[src/rtl/seq_det_pkg.sv]
// Shared types and helpers for the serial sequence detectors.
// Provides the detector state encoding, a low-bit mask builder and the
// pattern-length clamp used when a new configuration is loaded.
package seq_det_pkg;

  typedef enum logic [1:0] {
    ST_IDLE  = 2'd0,
    ST_FILL  = 2'd1,
    ST_ARMED = 2'd2
  } seq_state_e;

  // Widest pattern the helpers below can describe; callers narrow the
  // returned mask to their own PAT_W with a width cast.
  localparam int SEQ_MAX_W = 64;

  // Mask with the low 'len' bits set.
  function automatic logic [SEQ_MAX_W-1:0] len_mask(input int len);
    logic [SEQ_MAX_W-1:0] m;
    m = '0;
    for (int i = 0; i < SEQ_MAX_W; i++) begin
      m[i] = (i < len);
    end
    return m;
  endfunction

  // A zero length is meaningless, so it behaves as a single-bit pattern;
  // anything longer than the history register is cut to the register width.
  function automatic int clamp_len(input int len, input int max_len);
    if (len < 1) begin
      return 1;
    end else if (len > max_len) begin
      return max_len;
    end
    return len;
  endfunction

endpackage

[src/rtl/seq_det_sat_cnt.sv]
// Saturating up-counter with a synchronous clear that beats increment.
// Ports: clk/rst_n, clr_i (clear), inc_i (count one), cnt_o (current value).
// Holds at all-ones once reached until cleared or reset.
module seq_det_sat_cnt #(
  parameter int W = 8
) (
  input  logic         clk,
  input  logic         rst_n,
  input  logic         clr_i,
  input  logic         inc_i,
  output logic [W-1:0] cnt_o
);

  logic [W-1:0] cnt_q, cnt_d;

  always_comb begin
    cnt_d = cnt_q;
    if (clr_i) begin
      cnt_d = '0;
    end else if (inc_i && (cnt_q != '1)) begin
      cnt_d = cnt_q + W'(1);
    end
  end

  always_ff @(posedge clk or negedge rst_n) begin
    if (!rst_n) begin
      cnt_q <= '0;
    end else begin
      cnt_q <= cnt_d;
    end
  end

  assign cnt_o = cnt_q;

endmodule

[src/rtl/seq_pattern_detector.sv]
// Programmable serial pattern detector (1..PAT_W bits, overlap/non-overlap,
// registered or same-cycle match, saturating match counter).
// Ports: en/din/din_valid stream in, overlap + cfg_* configuration,
// cnt_clr counter clear; match pulse, match_cnt and state out.
module seq_pattern_detector
  import seq_det_pkg::*;
#(
  parameter int               PAT_W       = 8,
  parameter int               CNT_W       = 8,
  parameter int               MEALY       = 0,
  parameter logic [PAT_W-1:0] DEF_PATTERN = PAT_W'(8'b0000_1011),
  parameter int               DEF_LEN     = 4,
  localparam int              LEN_W       = $clog2(PAT_W + 1)
) (
  input  logic             clk,
  input  logic             rst_n,
  input  logic             en,
  input  logic             din,
  input  logic             din_valid,
  input  logic             overlap,
  input  logic             cfg_load,
  input  logic [PAT_W-1:0] cfg_pattern,
  input  logic [LEN_W-1:0] cfg_len,
  input  logic             cnt_clr,
  output logic             match,
  output logic [CNT_W-1:0] match_cnt,
  output logic [1:0]       state
);

  localparam logic [LEN_W-1:0] DEF_LEN_C = LEN_W'(clamp_len(DEF_LEN, PAT_W));

  seq_state_e       state_q, state_d;
  logic [PAT_W-1:0] hist_q, hist_d, hist_next;
  logic [PAT_W-1:0] pat_q, pat_d;
  logic [PAT_W-1:0] mask;
  logic [LEN_W-1:0] fill_q, fill_d, fill_next;
  logic [LEN_W-1:0] len_q, len_d;
  logic             match_q;
  logic             accept;
  logic             hit;

  // Speculative view of history/fill as if the current bit were taken.
  // Fill saturates at len so overlapping matches can fire on every bit.
  always_comb begin
    accept    = en && din_valid;
    hist_next = accept ? {hist_q[PAT_W-2:0], din} : hist_q;
    if (!accept) begin
      fill_next = fill_q;
    end else if (fill_q >= len_q) begin
      fill_next = len_q;
    end else begin
      fill_next = fill_q + LEN_W'(1);
    end
    mask = PAT_W'(len_mask(int'(len_q)));
    // A config load restarts the search, so the bit arriving with it never counts.
    hit  = accept && !cfg_load && (fill_next >= len_q) &&
           (((hist_next ^ pat_q) & mask) == '0);
  end

  always_comb begin
    state_d = state_q;
    hist_d  = hist_q;
    fill_d  = fill_q;
    pat_d   = pat_q;
    len_d   = len_q;

    // Configuration is latched even while disabled.
    if (cfg_load) begin
      pat_d = cfg_pattern;
      len_d = LEN_W'(clamp_len(int'(cfg_len), PAT_W));
    end

    if (!en) begin
      state_d = ST_IDLE;
      fill_d  = '0;
    end else if (cfg_load) begin
      state_d = ST_FILL;
      fill_d  = '0;
    end else begin
      hist_d = hist_next;
      if (hit && !overlap) begin
        // Non-overlapping: the matched bits are consumed.
        state_d = ST_FILL;
        fill_d  = '0;
      end else begin
        fill_d  = fill_next;
        state_d = (fill_next == len_q) ? ST_ARMED : ST_FILL;
      end
    end
  end

  always_ff @(posedge clk or negedge rst_n) begin
    if (!rst_n) begin
      state_q <= ST_IDLE;
      hist_q  <= '0;
      fill_q  <= '0;
      pat_q   <= DEF_PATTERN;
      len_q   <= DEF_LEN_C;
      match_q <= 1'b0;
    end else begin
      state_q <= state_d;
      hist_q  <= hist_d;
      fill_q  <= fill_d;
      pat_q   <= pat_d;
      len_q   <= len_d;
      match_q <= hit;
    end
  end

  seq_det_sat_cnt #(
    .W (CNT_W)
  ) u_cnt (
    .clk   (clk),
    .rst_n (rst_n),
    .clr_i (cnt_clr),
    .inc_i (hit),
    .cnt_o (match_cnt)
  );

  assign match = (MEALY != 0) ? hit : match_q;
  assign state = state_q;

endmodule

[config.mk]
export PLATFORM = asap7
export DESIGN_NAME = seq_pattern_detector
export DESIGN_NICKNAME = d
export VERILOG_FILES = /design/src/rtl/seq_det_pkg.sv /design/src/rtl/seq_det_sat_cnt.sv /design/src/rtl/seq_pattern_detector.sv
export SDC_FILE = /design/constraint.sdc
export NUM_CORES = 1
export LEC_CHECK = 0
export ABC_CLOCK_PERIOD_IN_PS = 280
export BUFFER_PORTS_ARGS = -buffer_cell BUFx2_ASAP7_75t_R
export CAP_MARGIN = 15
export CORE_UTILIZATION = 54
export CORNER = BC
export DETAILED_ROUTE_END_ITERATION = 12
export PLACE_DENSITY = 0.87
export SYNTH_ARGS = -nofsm -noshare
export SYNTH_HDL_FRONTEND = slang
export SYNTH_SLANG_ARGS = --single-unit
[constraint.sdc]
# times in ps, capacitances in fF
create_clock -name clk -period 280 [get_ports clk]
set_input_delay 0 -clock clk [delete_from_list [all_inputs] [get_ports clk]]
set_output_delay 0 -clock clk [all_outputs]
set_load 10 [all_outputs]
==> results of run 1 <==
## path summary, 6_finish.rpt
check	slack, ps	end	from
setup / recovery	3	u_cnt.cnt_o[4]	fill_q[1]
hold / removal	1	len_q[3]	cfg_load
setup reg to reg	3	u_cnt.cnt_o[4]	fill_q[1]
hold reg to reg	42	hist_q[5]	hist_q[4]
max in group asynchronous	219	fill_q[1]	rst_n
min in group asynchronous	12	pat_q[0]	rst_n
## final cells by class
cell class                      count  area (um2)
Multi-Input combinational cell    184        20.7
Fill cell                         350        18.6
Sequential cell                    35        13.3
Timing Repair Buffer              107        8.12
Tap cell                           60        1.75
Tie cell                           35        1.53
Inverter                           27        1.27
Clock buffer                        6       0.598
Clock inverter                      2       0.175
## Yosys cell counts, types with 4 or more instances
| cell type | n |
|---|---|
| NAND2x1_ASAP7_75t_R | 8 |
| NOR2x1_ASAP7_75t_R | 19 |
| OA211x2_ASAP7_75t_R | 7 |
| DFFASRHQNx1_ASAP7_75t_R | 35 |
| INVx1_ASAP7_75t_R | 25 |
| OAI21x1_ASAP7_75t_R | 4 |
| XNOR2x2_ASAP7_75t_R | 8 |
| AO21x1_ASAP7_75t_R | 23 |
| BUFx2_ASAP7_75t_R | 9 |
| OR3x1_ASAP7_75t_R | 8 |
| AND5x1_ASAP7_75t_R | 9 |
| AO22x1_ASAP7_75t_R | 5 |
| OR4x1_ASAP7_75t_R | 7 |
| AOI221x1_ASAP7_75t_R | 4 |
| AND2x2_ASAP7_75t_R | 8 |
| OA21x2_ASAP7_75t_R | 13 |
| AOI21x1_ASAP7_75t_R | 10 |
| AND3x1_ASAP7_75t_R | 15 |
## state kept, by name, summed over array words and instances, names as in the netlist
name,count
hist_q,8
state,2
fill_q,4
len_q,4
u_cnt.cnt_o,8
pat_q,8
match,1
## worst reg2reg max path, delay by kind of cell, from the launching register on
| family | cells | stage delay [ps] |
|---|---|---|
| AOI/OAI and AO/OA | 5 | 110 |
| buffers and inverters | 4 | 67 |
| DFF | 1 | 56 |
| and+or+nand+nor | 1 | 32 |
## cell families (layout without fill, tap and decap cells)
logic type | Yosys count | in the layout | synth area share [%]
AND/OR/NAND/NOR | 91 | 91 | 24.2
other | 1 | 35 | 0.119
flip-flops | 35 | 35 | 36.2
AO/OA/AOI/OAI | 84 | 84 | 28.4
XOR/XNOR | 9 | 9 | 3.94
buffers and inverters | 42 | 142 | 7.13
## power groups by stage
stage / clock [mW] / combinational, mW / sequential, mW
3_5_place_dp: 0 / 0.180 / 0.182
3_3_place_gp: 0 / 0.179 / 0.182
2_1_floorplan: 0 / 0.156 / 0.180
4_1_cts: 0.125 / 0.201 / 0.178
5_1_grt: 0.131 / 0.218 / 0.180
6_report: 0.125 / 0.210 / 0.178
## per-stage QoR
step                      total power, mW  hold slack (ps)  setup slack [ps]  utilization [%]
after floorplan                     0.336            -25.8             0.455                -
after global placement              0.361             12.8              5.69             64.0
after detailed placement            0.363             12.9              1.30             64.0
after CTS                           0.504           0.0177             0.666             71.1
after global routing                0.529            0.758            -0.146             71.8
final                               0.514             1.36              3.43             71.8
## routing by layer
layer / share of wire [%] / global-route usage [%] / wire, um / up-vias
M6: 0 / 0 / 0 / 0
M1: - / - / - / 1189
M3: 54 / 20.4 / 407 / 211
M7: 0 / 0 / 0 / -
M2: 33 / 20.2 / 248 / 1653
M4: 11 / 2.80 / 82 / 27
M5: 2.6 / 2.21 / 20 / 0
## repair_timing
action,in CTS,in global routing
endpoints found under the setup margin,4,12
endpoints found under the hold margin,62,2
pin swaps,2,4
setup buffers,1,4
gates resized for setup,0,2
hold buffers,53,1
==> reports/metrics.json, run 1 <==
{
  "clocking": {
    "cts_tree": "built",
    "htree_levels": 2,
    "worst_skew_late_latency_ps": 41,
    "root_buffer": "BUFx2_ASAP7_75t_R",
    "numCtsBuffers": 5,
    "num_clock_sinks": 35,
    "cts_max_path_buffers": 2,
    "clkTransAtPathRegs_ps": 27
  },
  "grt": {
    "globalRoute.totalOverflow": 0,
    "first_pass_grt_wire_length_um": 1260,
    "grt_max_degree": 32,
    "via_count_of_the_first_global_routing_pass": 2806,
    "globalRouteTotalUtil_pct": 9.43
  },
  "placement": {
    "io_buffer_count": 30,
    "placed_cells_incl_taps": 389,
    "gp_routability_congestion": 0.647,
    "post-dp-hpwl_um": 507,
    "detailed_place.area_um2": 42.3
  },
  "setup_path": {
    "cp_cell_sequence": "INVx4 > OA222x2 > AO22x2 > BUFx2 > BUFx3 > AOI221x1 > BUFx3 > AO211x2 > AND5x1 > AO21x1",
    "worst_setup_path_end_kind": "flip-flop",
    "arrival_ps": 305,
    "cp-start-kind": "flip-flop",
    "worst-path-buf-inv": 4,
    "critical_path.max_stage_delay_ps": 56,
    "worstPathMaxFanout": 8,
    "worstRegToRegCells": 10,
    "cp.depth": 10,
    "critPathTopFamily": "compound AO/OA/AOI/OAI gates",
    "critPathSlowestCell": "DFFASRHQNx1_ASAP7_75t_R",
    "worst-endpoint-required_ps": 309,
    "cp_common_cell": "BUFx3_ASAP7_75t_R",
    "path_class": "reg -> reg"
  },
  "synth": {
    "synth-seq-cells": 35,
    "register_area_share_after_synthesis_pct": 36.2,
    "synthesis.area_per_instance_um2": 0.140,
    "dominantRegCellSynth": "DFFASRHQNx1_ASAP7_75t_R",
    "synth_area_leader_cell": "DFFASRHQNx1_ASAP7_75t_R",
    "synth_top_cells_by_area": "DFFASRHQNx1_ASAP7_75t_R (36%), AO21x1_ASAP7_75t_R (5.5%), NOR2x1_ASAP7_75t_R (4.5%)",
    "synthesis.yosys.warnings": 1,
    "synth.cell_area_um2": 36.6,
    "synth_top_area_share_pct": 36.2,
    "async_flop_share_pct": 100,
    "cells_after_synthesis": 262,
    "synth.distinct_cells": 46
  },
  "timing": {
    "tns_ps": 0,
    "max_slew_margin_pct": 64.6,
    "worst_slew_pin_slew_ps": 113,
    "achievable-frequency_mhz": 3620,
    "final_max_slew_viol_count": 0,
    "finalWorstPathRequiredPeriod_ps": 277,
    "hold_viol_final": 0,
    "final_min_period_over_clock_period_pct": 98.8,
    "setup_violations": 0,
    "finClkSkew_ps": 4.54
  },
  "layout": {
    "mostFrequentLayoutCells": "BUFx2_ASAP7_75t_R (90), DFFASRHQNx1_ASAP7_75t_R (35), TIEHIx1_ASAP7_75t_R (35)",
    "final_cells": 456,
    "final_layout_size_suffix_gt1_share_pct": 43.9,
    "diode_insertion_count_for_antenna_repair": 0,
    "finish.instance_area_um2": 47.4,
    "num-nets-final": 415,
    "area_growth_pct": 29.5,
    "layout_commonest_cell": "BUFx2_ASAP7_75t_R"
  },
  "drt": {
    "detailedRoute.firstIterationViolations": 64,
    "postRouteWirelength_um": 758,
    "routed_wire_length_per_instance_um": 1.66,
    "detailedRoute.firstPassIterationCount": 4,
    "ant_nets": 0,
    "routed-via-count": 3080,
    "avgViaCountPerCell": 6.75,
    "drt_drc_violations_left": 0
  },
  "flow_run": {
    "number_of_max_capacitance_violations_reported": 0
  },
  "pwr": {
    "power.net_switching_uw": 192,
    "intPower_uw": 322,
    "share_clk_of_total_power_pct": 24.4,
    "switching_part_of_the_total_power_pct": 37.4,
    "max-vdd-ir-drop_mv": 2.56,
    "power_per_cell_area_nw_per_um2": 10800,
    "cellLeakagePower_nw": 24.7,
    "comb_power_share_pct": 40.9,
    "seq_power_share_pct": 34.7
  },
  "status": {
    "run_status": "finished, final reports clean"
  },
  "hold_path": {
    "holdCritPathClass": "in -> reg",
    "worst_hold_path.num_cells": 4
  },
  "die": {
    "die_height_um": 10.2,
    "floorplan.initialDensity_pct": 55.4,
    "die-width_um": 10.2,
    "num_io_pins": 31,
    "placeableCoreArea_um2": 66.0,
    "die_footprint_um2": 105,
    "rows": 30
  }
}
No activity file was read; power rests on OpenSTA's default activity.
==> run 2: changes to the inputs <==
Settings changed: ABC_AREA from default to 1, CORE_ASPECT_RATIO from default to 0.8, PLACE_DENSITY 0.87 to 0.86.
==> run 2 against run 1 <==
Critical path type unchanged. Flip-flop and latch count did not move. Combinational power barely moved. Maximum frequency rose by 0.81%. Sequential power fell by 6%. Clock power barely moved. Area after synthesis rose by 11%.
==> reports/metrics.json, run 2 <==
{
  "clocking": {
    "cts_max_path_buffers": {"value": 2, "change": "unchanged"},
    "htree_levels": {"value": 2, "change": "unchanged"},
    "root_buffer": "BUFx2_ASAP7_75t_R",
    "cts_tree": "built",
    "worst_skew_late_latency": {"value": 40, "unit": "ps", "change": "about the same"},
    "numCtsBuffers": {"value": 5, "change": "unchanged"},
    "num_clock_sinks": {"value": 35, "change": "unchanged"},
    "clkTransAtPathRegs": {"value": 24, "unit": "ps", "change": "-4 ps"}
  },
  "setup_path": {
    "worstPathMaxFanout": {"value": 5, "change": "-3"},
    "cp.depth": {"value": 13, "change": "+3"},
    "worstRegToRegCells": {"value": 13, "change": "+3"},
    "path_class": "reg -> reg",
    "arrival": {"value": 300, "unit": "ps", "change": "-5 ps"},
    "critPathTopFamily": "compound AO/OA/AOI/OAI gates",
    "critical_path.max_stage_delay": {"value": 61, "unit": "ps", "change": "+4 ps"},
    "cp-start-kind": "flip-flop",
    "worst_setup_path_end_kind": "flip-flop",
    "worst-endpoint-required": {"value": 306, "unit": "ps", "change": "-3 ps"},
    "critPathSlowestCell": "DFFASRHQNx1_ASAP7_75t_R",
    "worst-path-buf-inv": {"value": 3, "change": "-1"},
    "cp_cell_sequence": "BUFx3 > NOR2x1 > AOI21x1 > OAI21x1 > OAI21x1 > INVx1 > OAI21x1 > NOR2x1 > INVx3 > AOI21x1 > NAND2x2 > NAND2x2 > AOI21x1"
  },
  "timing": {
    "worst_slew_pin_slew": {"value": 104, "unit": "ps", "change": "-9.20 ps"},
    "final_max_slew_viol_count": {"value": 0, "change": "unchanged"},
    "max_slew_margin": {"value": 67.5, "unit": "%", "change": "+2.9 points"},
    "hold_viol_final": {"value": 0, "change": "unchanged"},
    "rsz_0062_raised_after_global_routing": "true",
    "tns": {"value": 0, "unit": "ps", "change": "unchanged"},
    "finClkSkew": {"value": 4.22, "unit": "ps", "change": "-0.324 ps"},
    "achievable-frequency": {"value": 3650, "unit": "MHz", "change": "+0.81%"},
    "finalWorstPathRequiredPeriod": {"value": 274, "unit": "ps", "change": "-2.23 ps"},
    "final_min_period_over_clock_period": {"value": 98.0, "unit": "%", "change": "-0.80 points"},
    "layout_setup_ws": {"value": 5.66, "unit": "ps", "change": "+2.23 ps"},
    "setup_violations": {"value": 0, "change": "unchanged"}
  },
  "layout": {
    "area_growth_pct": 27.2,
    "final_cells": {"value": 521, "change": "+14%"},
    "mostFrequentLayoutCells": "BUFx2_ASAP7_75t_R (84), NOR2x1_ASAP7_75t_R (52), NAND2x1_ASAP7_75t_R (45)",
    "diode_insertion_count_for_antenna_repair": {"value": 0, "change": "unchanged"},
    "finalCoreUtilization": {"value": 71.0, "unit": "%", "change": "-0.80 points"},
    "storage_element_area": {"value": 13.3, "unit": "um2", "change": "unchanged"},
    "layout_commonest_cell": "BUFx2_ASAP7_75t_R",
    "num-nets-final": {"value": 484, "change": "+17%"},
    "final_layout_size_suffix_gt1_share": {"value": 35.3, "unit": "%", "change": "-8.7 points"},
    "fillCellCount": {"value": 294, "change": "-16%"},
    "multiInputGateArea": {"value": 23.1, "unit": "um2", "change": "+11%"}
  },
  "die": {
    "placeableCoreArea": {"value": 72.7, "unit": "um2", "change": "+10%"},
    "rows": {"value": 28, "change": "-6.7%"},
    "num_io_pins": {"value": 31, "change": "unchanged"},
    "die_height": {"value": 9.75, "unit": "um", "change": "-4.7%"},
    "floorplan.initialDensity": {"value": 55.8, "unit": "%", "change": "+0.37 points"},
    "die-width": {"value": 11.7, "unit": "um", "change": "+14%"},
    "die_footprint": {"value": 114, "unit": "um2", "change": "+8.8%"}
  },
  "pwr": {
    "power_per_cell_area": {"value": 9730, "unit": "nW/um2", "change": "-10%"},
    "max-vdd-ir-drop": {"value": 2.71, "unit": "mV", "change": "+6.1%"},
    "intPower": {"value": 304, "unit": "uW", "change": "-5.4%"},
    "switching_part_of_the_total_power": {"value": 39.3, "unit": "%", "change": "+1.9 points"},
    "share_clk_of_total_power": {"value": 25.0, "unit": "%", "change": "+0.6 points"},
    "cellLeakagePower": {"value": 28.8, "unit": "nW", "change": "+16%"},
    "power.net_switching": {"value": 197, "unit": "uW", "change": "+2.6%"},
    "seq_power_share": {"value": 33.5, "unit": "%", "change": "-1.2 points"},
    "comb_power_share": {"value": 41.5, "unit": "%", "change": "+0.6 points"}
  },
  "synth": {
    "async_flop_share": {"value": 100, "unit": "%", "change": "unchanged"},
    "synth.cells.most_frequent": "NOR2x1_ASAP7_75t_R (53), NAND2x1_ASAP7_75t_R (46), INVx1_ASAP7_75t_R (38)",
    "synth_area_leader_cell": "DFFASRHQNx1_ASAP7_75t_R",
    "cells_after_synthesis": {"value": 324, "change": "+24%"},
    "register_area_share_after_synthesis": {"value": 32.7, "unit": "%", "change": "-3.5 points"},
    "synth_top_area_share": {"value": 32.7, "unit": "%", "change": "-3.5 points"},
    "yosys.cell_count.top_type": "NOR2x1_ASAP7_75t_R",
    "synthesis.area_per_instance": {"value": 0.125, "unit": "um2", "change": "-10%"},
    "dominantRegCellSynth": "DFFASRHQNx1_ASAP7_75t_R",
    "synth.cell_area": {"value": 40.5, "unit": "um2", "change": "+11%"},
    "synth.distinct_cells": {"value": 28, "change": "-39%"},
    "synth_top_cells_by_area": "DFFASRHQNx1_ASAP7_75t_R (33%), NOR2x1_ASAP7_75t_R (11%), NAND2x1_ASAP7_75t_R (9.9%)",
    "synthesis.yosys.warnings": {"value": 1, "change": "unchanged"},
    "synth-seq-cells": {"value": 35, "change": "unchanged"}
  },
  "status": {
    "run_status": "finished, final reports clean"
  },
  "drt": {
    "avgViaCountPerCell": {"value": 6.54, "change": "-3.2%"},
    "postRouteWirelength": {"value": 959, "unit": "um", "change": "+27%"},
    "detailedRoute.firstPassIterationCount": {"value": 2, "change": "-2"},
    "ant_nets": {"value": 0, "change": "unchanged"},
    "routed_wire_length_per_instance": {"value": 1.84, "unit": "um", "change": "+11%"},
    "drt_drc_violations_left": {"value": 0, "change": "unchanged"},
    "detailedRoute.firstIterationViolations": {"value": 70, "change": "+9.4%"},
    "routed-via-count": {"value": 3408, "change": "+11%"}
  },
  "placement": {
    "io_buffer_count": {"value": 30, "change": "unchanged"},
    "post-dp-hpwl": {"value": 595, "unit": "um", "change": "+17%"},
    "placed_cells_incl_taps": {"value": 447, "change": "+15%"},
    "gp_routability_congestion": {"value": 0.556, "change": "-14%"},
    "dp_slack": {"value": -3.91, "unit": "ps", "change": "-5.21 ps"}
  },
  "grt": {
    "via_count_of_the_first_global_routing_pass": {"value": 3043, "change": "+8.4%"},
    "globalRoute.totalOverflow": {"value": 0, "change": "unchanged"},
    "first_pass_grt_wire_length": {"value": 1480, "unit": "um", "change": "+17%"},
    "grt_max_degree": {"value": 32, "change": "unchanged"},
    "globalRouteTotalUtil": {"value": 10.0, "unit": "%", "change": "+0.59 points"}
  },
  "hold_path": {
    "worst_hold_path.num_cells": {"value": 5, "change": "+1"},
    "holdCritPathClass": "in -> reg"
  },
  "flow_run": {
    "number_of_max_capacitance_violations_reported": {"value": 0, "change": "unchanged"}
  }
}
==> run 2: power by group through the flow <==
| stage | combinational (mW) | sequential (mW) | clock [mW] |
|---|---|---|---|
| final | 0.208 | 0.168 | 0.125 |
| after global routing | 0.216 | 0.169 | 0.129 |
| after CTS | 0.195 | 0.167 | 0.122 |
| after detailed placement | 0.170 | 0.174 | 0 |
| after global placement | 0.168 | 0.174 | 0 |
| after floorplan | 0.153 | 0.168 | 0 |
==> run 2: repair_timing <==
| item | CTS | global route |
|---|---|---|
| endpoints found under the hold margin | 61 | 0 |
| pin swaps | 0 | 17 |
| setup buffers | 7 | 11 |
| resized for setup | 0 | 2 |
| hold buffers | 48 | 0 |
| endpoints found under the setup margin | 11 | 14 |
==> run 2: cell type report <==
class	instances	share of cell area (%)
repair buffers	113	17.3
well taps	56	3.17
inverters	49	4.64
clock buffers	8	1.53
multi-input cells	225	44.7
tie cells	35	2.97
flip-flops and latches	35	25.7
==> run 2: layer usage <==
metal  wire, um  global-route usage [%]  up-vias
M1            -                       -     1253
M2          304                    23.5     1776
M3          489                    20.2      344
M4          136                    2.58       35
M5           28                    2.38        0
M6            0                       0        0
M7            0                       0        -
==> run 2: path summary, 6_finish.rpt <==
| check | startpoint | endpoint | slack [ps] |
|---|---|---|---|
| worst max register to register | fill_q[3] | fill_q[1] | 6 |
| worst max-delay path | fill_q[3] | fill_q[1] | 6 |
| worst min-delay path | cfg_len[3] | len_q[3] | 3 |
| worst min register to register | u_cnt.cnt_o[7] | u_cnt.cnt_o[7] | 44 |
| max in group asynchronous | rst_n | state[0] | 233 |
| min in group asynchronous | rst_n | pat_q[3] | 4 |
==> run 2: through the flow <==
stage	total power [mW]	hold WS, ps	area, um2
CTS	0.484	2.06	50.4
global route	0.514	3.22	51.6
detailed placement	0.344	14.0	45.4
global placement	0.342	13.8	45.4
floorplan	0.322	-25.8	42.0
finish	0.502	2.59	51.6
==> run 2: worst reg2reg max path, delay by kind of cell (launching register included) <==
family / cells / stage delay [ps]
compound gates: 6 / 95
buf+inv: 3 / 41
flops: 1 / 60
simple gates: 4 / 66
==> run 2: cell families after synthesis <==
group,Yosys count,synth area share [%]
AND/OR/NAND/NOR,134,30.6
AO/OA/AOI/OAI,80,21.6
buffers and inverters,63,10.6
flip-flops,35,32.7
XOR/XNOR,11,4.42
other,1,0.108
==> run 3: changes to the inputs <==
Settings changed: MAX_ROUTING_LAYER from default to M5.
==> run 3 against run 2 <==
Combinational power is essentially flat. Cell area fell by 0.62%. Clock skew increased by 0.18 ps. First-iteration DRC count fell by 29%. Clock power down 25%.
==> reports/metrics.json, run 3 (same netlist as run 2, synthesis figures left out) <==
{
  "drt": {
    "drt_drc_violations_left": {"value": 0, "change": "unchanged"},
    "detailedRoute.firstIterationViolations": {"value": 50, "change": "-29%"},
    "routed-via-count": {"value": 3293, "change": "-3.4%"},
    "routed_wire_length_per_instance": {"value": 1.72, "unit": "um", "change": "-6.4%"},
    "postRouteWirelength": {"value": 892, "unit": "um", "change": "-7.0%"},
    "detailedRoute.firstPassIterationCount": {"value": 2, "change": "unchanged"},
    "ant_nets": {"value": 0, "change": "unchanged"},
    "avgViaCountPerCell": {"value": 6.36, "change": "-2.8%"}
  },
  "die": {
    "die-width": {"value": 11.7, "unit": "um", "change": "unchanged"},
    "floorplan.initialDensity": {"value": 55.8, "unit": "%", "change": "unchanged"},
    "die_footprint": {"value": 114, "unit": "um2", "change": "unchanged"},
    "placeableCoreArea": {"value": 72.7, "unit": "um2", "change": "unchanged"},
    "num_io_pins": {"value": 31, "change": "unchanged"},
    "rows": {"value": 28, "change": "unchanged"},
    "die_height": {"value": 9.75, "unit": "um", "change": "unchanged"}
  },
  "pwr": {
    "max-vdd-ir-drop": {"value": 2.44, "unit": "mV", "change": "-10%"},
    "cellLeakagePower": {"value": 28.6, "unit": "nW", "change": "-0.70%"},
    "power_per_cell_area": {"value": 9100, "unit": "nW/um2", "change": "-6.5%"},
    "p_total": {"value": 466, "unit": "uW", "change": "-7.1%"}
  },
  "timing": {
    "rsz_0062_raised_after_global_routing": "true",
    "max_slew_margin": {"value": 67.3, "unit": "%", "change": "-0.18 points"},
    "achievable-frequency": {"value": 3590, "unit": "MHz", "change": "-1.6%"},
    "final_max_slew_viol_count": {"value": 0, "change": "unchanged"},
    "finClkSkew": {"value": 4.40, "unit": "ps", "change": "+0.180 ps"},
    "hold_viol_final": {"value": 0, "change": "unchanged"},
    "tns": {"value": 0, "unit": "ps", "change": "unchanged"},
    "final_min_period_over_clock_period": {"value": 99.6, "unit": "%", "change": "+1.6 points"},
    "worst_slew_pin_slew": {"value": 105, "unit": "ps", "change": "+0.566 ps"},
    "setup_violations": {"value": 0, "change": "unchanged"},
    "finalWorstPathRequiredPeriod": {"value": 279, "unit": "ps", "change": "+4.43 ps"}
  },
  "setup_path": {
    "worstPathMaxFanout": {"value": 6, "change": "+1"},
    "critPathSlowestCell": "DFFASRHQNx1_ASAP7_75t_R",
    "cp_common_cell": "AOI21x1_ASAP7_75t_R",
    "cp_cell_sequence": "BUFx3 > NAND2x2 > OAI21x1 > AOI21x1 > BUFx6f > NAND2x2 > AOI21x1 > OAI21x1 > NAND2x1 > OAI21x1 > AOI21x1 > AOI21x1 > NAND2x1 > NAND2x1",
    "arrival": {"value": 312, "unit": "ps", "change": "+12 ps"},
    "worst_setup_path_end_kind": "flip-flop",
    "cp-start-kind": "flip-flop",
    "critPathTopFamily": "compound AO/OA/AOI/OAI gates",
    "path_class": "reg -> reg",
    "critical_path.max_stage_delay": {"value": 55, "unit": "ps", "change": "-5 ps"},
    "worst-endpoint-required": {"value": 313, "unit": "ps", "change": "+7 ps"},
    "worst-path-buf-inv": {"value": 2, "change": "-1"}
  },
  "grt": {
    "first_pass_grt_wire_length": {"value": 1450, "unit": "um", "change": "-2.1%"},
    "globalRoute.totalOverflow": {"value": 0, "change": "unchanged"},
    "grt_max_degree": {"value": 32, "change": "unchanged"},
    "via_count_of_the_first_global_routing_pass": {"value": 3116, "change": "+2.4%"},
    "globalRouteTotalUtil": {"value": 12.6, "unit": "%", "change": "+2.6 points"}
  },
  "clocking": {
    "clkTransAtPathRegs": {"value": 25, "unit": "ps", "change": "about the same"},
    "num_clock_sinks": {"value": 35, "change": "unchanged"},
    "numCtsBuffers": {"value": 5, "change": "unchanged"},
    "htree_levels": {"value": 2, "change": "unchanged"},
    "cts_tree": "built",
    "root_buffer": "BUFx2_ASAP7_75t_R",
    "worst_skew_late_latency": {"value": 39, "unit": "ps", "change": "about the same"},
    "cts_max_path_buffers": {"value": 2, "change": "unchanged"}
  },
  "status": {
    "run_status": "finished, final reports clean"
  },
  "placement": {
    "detailed_place.area": {"value": 45.4, "unit": "um2", "change": "unchanged"},
    "gp_routability_congestion": {"value": 0.616, "change": "+11%"},
    "post-dp-hpwl": {"value": 594, "unit": "um", "change": "-0.22%"},
    "io_buffer_count": {"value": 30, "change": "unchanged"}
  },
  "layout": {
    "final_layout_size_suffix_gt1_share": {"value": 35.1, "unit": "%", "change": "-0.20 points"},
    "diode_insertion_count_for_antenna_repair": {"value": 0, "change": "unchanged"},
    "area_growth_pct": 26.4,
    "mostFrequentLayoutCells": "BUFx2_ASAP7_75t_R (83), NOR2x1_ASAP7_75t_R (52), NAND2x1_ASAP7_75t_R (44)",
    "layout_commonest_cell": "BUFx2_ASAP7_75t_R",
    "finish.instance_area": {"value": 51.3, "unit": "um2", "change": "-0.62%"},
    "finalCoreUtilization": {"value": 70.5, "unit": "%", "change": "-0.44 points"},
    "num-nets-final": {"value": 482, "change": "-0.41%"}
  },
  "flow_run": {
    "number_of_max_capacitance_violations_reported": {"value": 0, "change": "unchanged"}
  },
  "hold_path": {
    "holdCritPathClass": "in -> reg"
  }
}
-- run 3: area by class of cell --
cell class              instances  area, um2
fillers                       319       21.4
tie cells                      35       1.53
well taps                      56       1.63
inverters                      49       2.39
clock inverters                 1     0.0729
repair buffers                111       8.82
multi-input cells             225       23.1
flip-flops and latches         35       13.3
clock buffers                   6      0.437
-- run 3: worst paths after layout --
check / cells past startpoint / slack [ps] / from / end
setup / recovery: 14 / 1 / len_q[1] / u_cnt.cnt_o[6]
hold / removal: 4 / 3 / cfg_load / state[1]
setup reg to reg: 14 / 1 / len_q[1] / u_cnt.cnt_o[6]
hold reg to reg: 1 / 43 / u_cnt.cnt_o[7] / u_cnt.cnt_o[7]
max in group asynchronous: 5 / 232 / rst_n / match
min in group asynchronous: 5 / 6 / rst_n / pat_q[3]
-- run 3: metrics by stage --
stage	hold slack [ps]	instances	setup slack [ps]
after floorplan	-25.8	358	14.1
after global placement	13.8	447	4.06
after detailed placement	14.1	447	-3.67
after CTS	1.69	509	0.569
after global routing	1.55	518	-3.85
final	2.53	518	1.23
-- run 3: where the power goes --
group / leakage (nW) / switching [mW] / internal, mW
logic: 24.5 / 0.111 / 0.0935
clock network: 0.310 / 0.0633 / 0.0306
registers: 3.78 / 0.0182 / 0.150
total: 28.6 / 0.193 / 0.274
-- run 3: metal layers --
layer  track usage, %  up-vias  share of wire [%]  routed length (um)
M1                  -     1249                  -                   -
M2               22.0     1778                 34                 307
M3               20.7      236                 53                 473
M4               1.77       30                 10                  90
M5               2.35        0                2.2                  20
M6                  -        0                  0                   0
M7                  -        -                  0                   0
-- run 3: worst reg2reg max path, stage delays in order (launching register included) --
cell and delay, ps:
DFFASRHQNx1_ASAP7_75t_R 55, BUFx3_ASAP7_75t_R 24, NAND2x2_ASAP7_75t_R 9, OAI21x1_ASAP7_75t_R 10, AOI21x1_ASAP7_75t_R 25, BUFx6f_ASAP7_75t_R 21
NAND2x2_ASAP7_75t_R 7, AOI21x1_ASAP7_75t_R 11, OAI21x1_ASAP7_75t_R 9, NAND2x1_ASAP7_75t_R 14, OAI21x1_ASAP7_75t_R 10, AOI21x1_ASAP7_75t_R 24
AOI21x1_ASAP7_75t_R 28, NAND2x1_ASAP7_75t_R 19, NAND2x1_ASAP7_75t_R 8
-- run 3: repair_timing --
action,4_1_cts,5_1_grt
pin swaps,0,26
resized for setup,0,3
hold buffers,47,0
hold endpoints to repair,61,0
setup buffers,8,9
cloned,0,0
endpoints found under the setup margin,11,13
